==> config.mk <==
export PLATFORM = asap7
export DESIGN_NAME = btn_matrix_scan
export DESIGN_NICKNAME = d
export VERILOG_FILES = /design/src/rtl/btn_matrix_scan.sv
export SDC_FILE = /design/constraint.sdc
export NUM_CORES = 1
export LEC_CHECK = 0
export BUFFER_PORTS_ARGS = -buffer_cell BUFx2_ASAP7_75t_R
export CORE_MARGIN = 2
export CORE_UTILIZATION = 30
export CORNER = BC
export CTS_BUF_LIST = BUFx16f_ASAP7_75t_R
export DETAILED_ROUTE_END_ITERATION = 8
export PLACE_DENSITY_LB_ADDON = 0.12
export SYNTH_ARGS = -nofsm -noshare
export SYNTH_HDL_FRONTEND = slang
export SYNTH_SLANG_ARGS = --single-unit
==> constraint.sdc <==
# times in ps, capacitances in fF
create_clock -name clk -period 620 [get_ports clk]
set_clock_uncertainty 15 [all_clocks]
set_input_delay 124 -clock clk [delete_from_list [all_inputs] [get_ports clk]]
set_output_delay 124 -clock clk [all_outputs]
set_load 0.5 [all_outputs]
==> src/rtl/btn_matrix_scan.sv <==
// btn_matrix_scan: column scanner and frame debouncer for the 5x4 button matrix.
// Ports: clk, RSTN (sync, active-low), scan_en, BTN_X (column drive, active-low),
//        BTN_Y (row sense, active-low, async), key_state (debounced map, bit col*4+row),
//        key_valid (one-cycle press pulse), key_code (lowest new press index, held).
module btn_matrix_scan #(
    parameter int SCAN_DIV = 2000,
    parameter int DEBOUNCE = 4
) (
    input  logic        clk,
    input  logic        RSTN,
    input  logic        scan_en,
    output logic [4:0]  BTN_X,
    input  logic [3:0]  BTN_Y,
    output logic [19:0] key_state,
    output logic        key_valid,
    output logic [4:0]  key_code
);

    localparam int DW = (SCAN_DIV > 1) ? $clog2(SCAN_DIV) : 1;
    localparam int CW = $clog2(DEBOUNCE);
    localparam logic [DW-1:0] DIV_LAST = DW'(SCAN_DIV - 1);
    localparam logic [CW-1:0] CNT_MAX  = CW'(DEBOUNCE - 1);

    typedef enum logic [1:0] {
        S_IDLE,
        S_SCAN,
        S_EVAL
    } state_e;

    state_e        state_q, state_d;
    logic [3:0]    sync1_q, sync2_q;
    logic [2:0]    col_q, col_d;
    logic [DW-1:0] div_q, div_d;
    logic [19:0]   raw_q, raw_d;
    logic [19:0]   prev_q, prev_d;
    logic [CW-1:0] cnt_q, cnt_d;
    logic [4:0]    btn_x_q, btn_x_d;
    logic [19:0]   key_state_q, key_state_d;
    logic          key_valid_q, key_valid_d;
    logic [4:0]    key_code_q, key_code_d;
    logic [19:0]   new_keys;
    logic [4:0]    low_idx;

    // Keys pressed in the current frame that are not yet in the committed map.
    always_comb begin
        new_keys = raw_q & ~key_state_q;
        low_idx  = '0;
        for (int k = 19; k >= 0; k--) begin
            if (new_keys[k]) begin
                low_idx = 5'(k);
            end
        end
    end

    always_comb begin
        state_d     = state_q;
        col_d       = col_q;
        div_d       = div_q;
        raw_d       = raw_q;
        prev_d      = prev_q;
        cnt_d       = cnt_q;
        key_state_d = key_state_q;
        key_valid_d = 1'b0;
        key_code_d  = key_code_q;
        btn_x_d     = 5'b11111;

        unique case (state_q)
            S_IDLE: begin
                col_d = '0;
                div_d = '0;
                cnt_d = '0;
                if (scan_en) begin
                    state_d = S_SCAN;
                end
            end
            S_SCAN: begin
                if (!scan_en) begin
                    // Abandon the partial frame; the debounce run restarts.
                    state_d = S_IDLE;
                    col_d   = '0;
                    div_d   = '0;
                    cnt_d   = '0;
                end else if (div_q == DIV_LAST) begin
                    for (int c = 0; c < 5; c++) begin
                        if (col_q == 3'(c)) begin
                            raw_d[c*4 +: 4] = ~sync2_q;
                        end
                    end
                    div_d = '0;
                    if (col_q == 3'd4) begin
                        state_d = S_EVAL;
                        col_d   = '0;
                    end else begin
                        col_d = col_q + 3'd1;
                    end
                end else begin
                    div_d = div_q + 1'b1;
                end
            end
            S_EVAL: begin
                col_d  = '0;
                div_d  = '0;
                prev_d = raw_q;
                if (raw_q == prev_q) begin
                    cnt_d = (cnt_q == CNT_MAX) ? cnt_q : cnt_q + 1'b1;
                end else begin
                    cnt_d = '0;
                end
                // A completed run of identical frames that differs from the map.
                if (cnt_d == CNT_MAX && raw_q != key_state_q) begin
                    key_state_d = raw_q;
                    if (|new_keys) begin
                        key_valid_d = 1'b1;
                        key_code_d  = low_idx;
                    end
                end
                if (scan_en) begin
                    state_d = S_SCAN;
                end else begin
                    state_d = S_IDLE;
                    cnt_d   = '0;
                end
            end
            default: begin
                state_d = S_IDLE;
            end
        endcase

        // Column drive is registered from next state so it lines up with div=0.
        if (state_d == S_SCAN) begin
            btn_x_d = ~(5'b00001 << col_d);
        end
    end

    always_ff @(posedge clk) begin
        if (!RSTN) begin
            state_q     <= S_IDLE;
            sync1_q     <= 4'b1111;
            sync2_q     <= 4'b1111;
            col_q       <= '0;
            div_q       <= '0;
            raw_q       <= '0;
            prev_q      <= '0;
            cnt_q       <= '0;
            btn_x_q     <= 5'b11111;
            key_state_q <= '0;
            key_valid_q <= 1'b0;
            key_code_q  <= '0;
        end else begin
            state_q     <= state_d;
            sync1_q     <= BTN_Y;
            sync2_q     <= sync1_q;
            col_q       <= col_d;
            div_q       <= div_d;
            raw_q       <= raw_d;
            prev_q      <= prev_d;
            cnt_q       <= cnt_d;
            btn_x_q     <= btn_x_d;
            key_state_q <= key_state_d;
            key_valid_q <= key_valid_d;
            key_code_q  <= key_code_d;
        end
    end

    assign BTN_X     = btn_x_q;
    assign key_state = key_state_q;
    assign key_valid = key_valid_q;
    assign key_code  = key_code_q;

endmodule

==> out/results.txt, run 1 <==
In this run the register-to-register setup slack is 227 ps. Minimum period implied by the final worst setup slack: 393.1 ps. The number of clock sinks is 97, and the register clock-pin slew on the reported worst setup and hold paths is 13 ps. In this run, CTS created clock tree buffers numbering 9. The first global-routing pass estimated 2725 µm of wire. Adding up every negative setup slack in the final design gives 0 ps.

The analysis attributes to cell leakage a power of 55.05 nW. The number of pins with negative max-slew slack in the final report is 0, and the antenna diode instance count is 0. For this run, the slowest stage of the critical path takes 91 ps. After detailed routing, no signal wire sits above M5.

The detailed-routed wire length on M4 is 134 µm, and the slew at the pin closest to its max-slew limit is 215.8 ps. The maximum fanout along the worst path works out to 23. The netlist uses 39 different library cells. Traced cell by cell, the critical path runs through INVx1 -> AO211x2 -> OR4x1 -> OR5x1 -> AOI21x1 -> OA211x2.

The floorplan die width was 19.78 µm; the largest net degree at the start of global routing was 77. The chip height was 19.78 µm. The number of vias per cell works out to 7.513. Setup repair after global routing left no endpoint under its margin. The number of buffers on the longest clock path came out at 2. The tools report the count of cells resized by post-cts repair as 0.

For the worst setup path, the data arrival time is 407 ps. The floorplan has 57 rows. In the final design database the tool counted 562 nets. The die covers 391.4 µm². The tools report the half-perimeter wire length after placement as 1333 µm. The number of warnings printed during yosys synthesis is 1. The setup slack after placement was 234.8 ps; the routability congestion estimate was 0.5456. The tools report the summed instance area of the synthesized netlist as 74.74 µm². The placed instances occupy a cell area of 77.96 µm². The worst setup path is captured at a register. The area share of xor/xnor cells in the synthesized design is 0.03648, and the number of H-tree levels is 3. In this run, the number of DRC markers left after iteration 0 of detailed routing was 131. The starting density of the core was 0.3090. The post-synthesis compound-gate area fraction is 0.3174, and the power consumption is 0.5112 mW. The highest ir drop seen on vdd was 0.002671 V; the worst setup margin was 226.9 ps. STA classifies the critical path startpoint as a register. The mean instance size in the synthesized netlist was 0.1384 µm²; the tightest slew margin relative to the limit was 0.3258. The flow ran to the end, and the final reports show no timing, DRC or antenna violations.

The startpoint identified for the worst hold timing path is sync1_q[2]. In this run the clock root is driven by a BUFx16f_ASAP7_75t_R. The worst register-to-register path begins at state_q[0]. In this run the critical register-to-register path is captured at key_state[2]. The logs give 634 ps for the required time at the worst-slack endpoint and 0 for the number of hold violations in the final report.

By area, the combinational part of the netlist is dominated by compound AO/OA/AOI/OAI gates. After synthesis the netlist holds a flip-flop and latch count of 97. Dividing total power by cell area gives a power density of 6209 mW/mm². The later pin in the worst-skew pair is clocked with a latency of 41 ps. Path type of the worst setup path: register to register. The run gives 6 as the first-pass iteration count of the detailed router. The count of nets left with antenna violations once routing finished came out at 0. TritonCTS built the clock tree.

For the total I/O pin count, the log shows 38. The part of the cycle the worst path needs was 0.6340. Portion of the post-synthesis area used by sequential elements: 0.3785. Wire segments on M3 add up to 902 µm in the final route.

After technology mapping, the gate count stands at 540. The run gives 0.05608 as the global router's overall resource usage. After detailed routing, the number of remaining DRC violations is 0. The simple-gate portion of the synthesized area is 0.1892.

The path with the worst hold slack has its endpoint at sync2_q[2]. The depth of the most critical reg-to-reg path works out to 6. Dividing the detail-routed wire length by the instance count gives 2.723 µm. For the peak clock frequency supported by timing, the log shows 2.544 GHz.

The count of cells along the worst hold path is 1. For this design, the CTS-stage hold fixing added 0 buffers. The total of endpoints with negative setup slack in the final report is 0. The final wirelength was 1835 µm; the post-synthesis adder-cell area fraction was 0. In the final routing, the length of wire on M2 measures 762 µm. The via count of the first global-routing pass was 4670. Class of the tightest hold or removal check: register to register. Once layout is done, the placed cells without fillers occupy 82.33 µm².

The total overflow reported by the global router is 0, and the max capacitance violation total is 0. Slowest stage cell on the critical path: OR5x1_ASAP7_75t_R. Grouping stages by cell kind, the critical path spends the most delay in compound AO/OA/AOI/OAI gates. Counting every net in the synthesized netlist gives 547. The via count is 5064, and the count of input and output buffers is 37.

Fraction of layout cells with a size suffix above 1: 0.3464. The layout overhead on the synthesized area was 10.16%; the core box area was 241.8 µm². After clock tree synthesis, the setup repair step added 0 buffers. The sum of buffers and inverters on the critical path came out at 1.
cell type report:
| class | count | area, µm² |
|---|---|---|
| Fill cell | 1143 | 159.5 |
| Multi-Input combinational cell | 340 | 40.59 |
| Sequential cell | 97 | 28.29 |
| Tap cell | 114 | 3.324 |
| Inverter | 70 | 3.062 |
| Clock buffer | 9 | 2.887 |
| Timing Repair Buffer | 37 | 2.697 |
| Clock inverter | 7 | 1.487 |
cell usage after synthesis, drive strengths merged:
library cell	n	area, µm²
DFFHQN	97	28.29
BUF	33	2.799
OR5	7	0.8165
AO33	1	0.1458
OA21	11	1.123
OAI21	10	1.166
AOI22	4	0.5832
AO222	2	0.3499
OA31	2	0.4374
XNOR2	2	0.3208
AO211	21	4.899
AND4	3	0.3062
NOR3	9	1.575
OA211	67	7.815
NAND3	1	0.1604
OAI22	3	0.4374
AO22	28	3.674
AOI211	1	0.1750
AO221	3	0.4374
AO32	1	0.1166
INV	70	3.062
OR3	16	1.400
OA222	1	0.1750
AND2	9	0.7873
OR2	7	0.6124
NOR2	11	0.9623
AND3	12	1.050
NAND2	54	4.724
AO21	17	1.487
AO31	1	0.2333
OR4	17	1.750
XOR2	15	2.406
AOI21	4	0.4666
stage by stage:
step,util,hold slack [ps],cells
floorplan,-,15.38,540
global placement,0.3224,15.78,658
detailed placement,0.3224,15.61,658
CTS,0.3404,15.78,674
global route,0.3404,17.33,674
finish,0.3404,15.24,674
layout by cell type (no fill, tap or decap), types with 8 or more instances in the layout:
cell / Yosys / layout
OA211x2_ASAP7_75t_R: 67 / 67
OA21x2_ASAP7_75t_R: 11 / 11
AO21x1_ASAP7_75t_R: 17 / 17
DFFHQNx1_ASAP7_75t_R: 97 / 97
BUFx2_ASAP7_75t_R: 28 / 37
BUFx16f_ASAP7_75t_R: 0 / 9
OAI21x1_ASAP7_75t_R: 10 / 10
OR3x1_ASAP7_75t_R: 16 / 16
AO22x1_ASAP7_75t_R: 28 / 28
AND2x2_ASAP7_75t_R: 9 / 9
NAND2x1_ASAP7_75t_R: 54 / 54
AO211x2_ASAP7_75t_R: 21 / 21
OR4x1_ASAP7_75t_R: 16 / 16
NOR2x1_ASAP7_75t_R: 11 / 11
NOR3x1_ASAP7_75t_R: 8 / 8
XOR2x2_ASAP7_75t_R: 15 / 15
AND3x1_ASAP7_75t_R: 12 / 12
INVx1_ASAP7_75t_R: 70 / 70
layer usage:
| layer | up-vias | track usage |
|---|---|---|
| M1 | 1972 | - |
| M2 | 2831 | 0.1269 |
| M3 | 226 | 0.1133 |
| M4 | 35 | 0.01942 |
| M5 | 0 | 0.01217 |
| M6 | 0 | 0 |
| M7 | - | 0 |
cell families (layout without fill, tap and decap cells):
family          count (synthesis)  count (layout)
simple gates                  146             146
compound gates                177             177
xor+xnor                       17              17
flops                          97              97
buf+inv                       103             123
sequential cells by signal, summed over array words and instances, names as in the netlist:
signal / cells
BTN_X: 5
cnt_q: 2
col_q: 3
div_q: 11
key_code: 5
key_state: 20
key_valid: 1
prev_q: 20
raw_q: 20
state_q: 2
sync1_q: 4
sync2_q: 4
worst max path at each step:
stage / start / cells after the start / end
final: state_q[0] / 6 / key_state[2]
after global routing: state_q[0] / 6 / key_state[2]
after CTS: state_q[0] / 6 / key_state[5]
after detailed placement: state_q[0] / 6 / key_state[1]
after global placement: state_q[0] / 6 / key_state[2]
after floorplan: scan_en / 6 / raw_q[4]
where the power goes:
| part | switching (mW) | internal (mW) |
|---|---|---|
| Combinational | 0.00539 | 0.00253 |
| Clock | 0.120 | 0.144 |
| Sequential | 0.00157 | 0.237 |
Note: power is estimated with default switching activity, not from simulation.
==> run 2, diff against run 1 <==
==> constraint.sdc (replaced) <==
# times in ps, capacitances in fF
create_clock -name clk -period 380 [get_ports clk]
set_clock_uncertainty 15 [all_clocks]
set_input_delay 76 -clock clk [delete_from_list [all_inputs] [get_ports clk]]
set_output_delay 76 -clock clk [all_outputs]
set_load 0.5 [all_outputs]
==> run 2 against run 1 <==
  * Count of clock-buffer cells in the layout grew 2
  * Maximum frequency rose by 20%
  * First-iteration DRC count increased by 53%
  * Hold slack better by 0.49 ps
  * Power up 65%
  * Critical path type unchanged
  * Highest routed layer unchanged
==> out/results.txt, run 2 (same netlist as run 1, synthesis figures left out) <==
The run finished with clean final reports. The repair_antennas step left the layout with diodes totalling 0. The number of pins with negative max-slew slack in the final report is 0.

The tools report the number of clock sinks as 97. Pin placement for this block handled 38 I/O pins. The run gives 391.4 µm² as the die outline area. Setup violations remaining at the end of the flow were counted as 0. The region available for standard cell placement spans 241.8 µm². The critical path in this run is classified as register to register.

The starting density of the core was 0.3090; the detailed-route wire length per cell was 2.766 µm. The die is 19.78 µm tall. The total overflow reported by the global router was 0. Once detailed placement completed, the half-perimeter wirelength came to 1420 µm. At the pin with the least slew margin, the transition time is 107.2 ps.

From left edge to right edge, the die measures 19.78 µm. The design area is 82.65 µm², and the power density normalized to cell area is 10190 mW/mm². Summed over all nets, wire length on M4 after detailed routing comes to 122 µm.

The critical path ends at key_state[4]. In the final timing run, aggregate negative setup slack is 0 ps. The reported leakage power was 56.34 nW. Entering global routing, the biggest net connects 42 pins. The tools report the required time at the worst-slack endpoint as 393 ps. At the later pin of the worst-skew pair, clock insertion delay measures 41 ps. Instance area at placement: 78.75 µm².

The final layout contains 571 nets. The tools report the CTS buffer count as 9. The startpoint of the worst register-to-register path is raw_q[12]. The wire length of the first global-routing pass was 2776 µm; the number of DRC markers after the initial detailed-route iteration was 201. The count of input and output buffers came out at 37. Setup repair after global routing left no endpoint under its margin.

For the worst flop-to-flop path, the logic depth is 6. The number of setup buffers added after CTS is 0. In this run the number of H-tree levels came out at 3. The tools report the DRC violation count after routing as 0. Routability-driven placement finished with a final weighted congestion of 0.5526. The final wirelength is 1889 µm.

TritonCTS built the clock tree. The placement row count came out at 57. The cell sitting at the root of the clock tree is a BUFx16f_ASAP7_75t_R. For this run, the top clock speed supported by timing is 3.049 GHz. The global router's overall resource usage is 0.05744, and the minimum period implied by the final worst setup slack is 328.0 ps. The via count of the first global-routing pass came out at 4679. The fraction of layout cells with a size suffix above 1 was 0.3568; the via count was 5316. The worst setup path is launched from a register. Tightest slew margin relative to the limit: 0.6649. The run gives 4 as the first-pass iteration count of the detailed router. The count of cells resized by post-cts repair came out at 0.

For the highest ir drop seen on vdd, the log shows 0.004136 V. The library cell used most frequently in the layout, excluding fill and tap cells, is DFFHQNx1_ASAP7_75t_R. The number of buffers on the longest clock path was 2.

Fill cells in the final layout number 1114. The maximum fanout along the worst path was 20. Kind of capture point of the worst setup path: a register. In this run the worst hold path is classified as register to register. Minimum setup slack among reg-to-reg paths: 52 ps. In the layout the commonest cells are DFFHQNx1_ASAP7_75t_R, INVx1_ASAP7_75t_R, OA211x2_ASAP7_75t_R, NAND2x1_ASAP7_75t_R, BUFx2_ASAP7_75t_R. The residual antenna-violating net count after detailed routing is 0, and the number of hold violations in the final report is 0.

The tools report the core utilization of the finished layout as 0.3418. For this design, the CTS-stage hold fixing added 0 buffers. The tools report the critical register-to-register path endpoint as key_state[4].

Relative to the synthesized area, the layout overhead comes to 10.59%. Tracing the worst setup path back leads to its startpoint at raw_q[12]. The detailed router put a total of 799 µm of wire on M2. After clock tree synthesis, the clock-pin slew on the worst setup and hold paths is 11 ps. The part of the cycle the worst path needs is 0.8631. The number of vias per cell was 7.783; the max capacitance violation total was 0. The sum of M3 wire segment lengths after detailed routing is 905 µm. Data on the critical path arrives at its endpoint at 341 ps.
[run 2: layout make-up]
cell class                 count  area [µm²]  area share
clock buffer                  11       3.528     0.04269
clock inverter                 5      0.3791    0.004586
inverter                      70       3.062     0.03704
multi-input combinational    340       40.59      0.4911
sequential                    97       28.29      0.3422
tap                          114       3.324     0.04022
timing repair buffer          46       3.485     0.04216
[run 2: routing by layer]
layer / part of all wire / up-vias / GRT usage
M7: 0 / - / 0
M6: 0 / 0 / 0
M5: 0.033 / 0 / 0.01718
M4: 0.065 / 41 / 0.01613
M3: 0.48 / 277 / 0.1138
M2: 0.42 / 3008 / 0.1320
M1: - / 1990 / -
[run 2: worst min path at each step]
stage                          start          to  slack (ps)  depth (start not counted)
after detailed placement  sync1_q[3]  sync2_q[3]          16                          1
after floorplan           sync1_q[0]  sync2_q[0]          15                          1
after global routing      sync1_q[1]  sync2_q[1]          16                          1
after global placement    sync1_q[0]  sync2_q[0]          16                          1
after CTS                 sync1_q[3]  sync2_q[3]          16                          1
final                     sync1_q[1]  sync2_q[1]          16                          1
[run 2: metrics by stage]
stage | total power, mW | instances | hold slack, ps | setup slack (ps)
finish | 0.8423 | 683 | 15.73 | 52.01
global route | 0.8587 | 683 | 16.13 | 40.54
CTS | 0.8475 | 683 | 15.99 | 51.05
detailed placement | 0.4154 | 667 | 15.73 | 51.04
global placement | 0.4156 | 667 | 15.76 | 53.77
floorplan | 0.4121 | 540 | 15.38 | 118.2
[run 2: critical path: stages (launching register included)]
cell	delay (ps)
DFFHQNx1_ASAP7_75t_R	49
INVx1_ASAP7_75t_R	30
AO22x1_ASAP7_75t_R	27
OR4x1_ASAP7_75t_R	29
OR5x1_ASAP7_75t_R	64
AOI21x1_ASAP7_75t_R	65
OA211x2_ASAP7_75t_R	34
[run 2: report_power, final]
group          internal (mW)  leakage (nW)  switching, mW
Combinational        0.00455          36.9        0.00978
Sequential             0.387          15.6        0.00184
Clock                  0.269          3.85          0.170
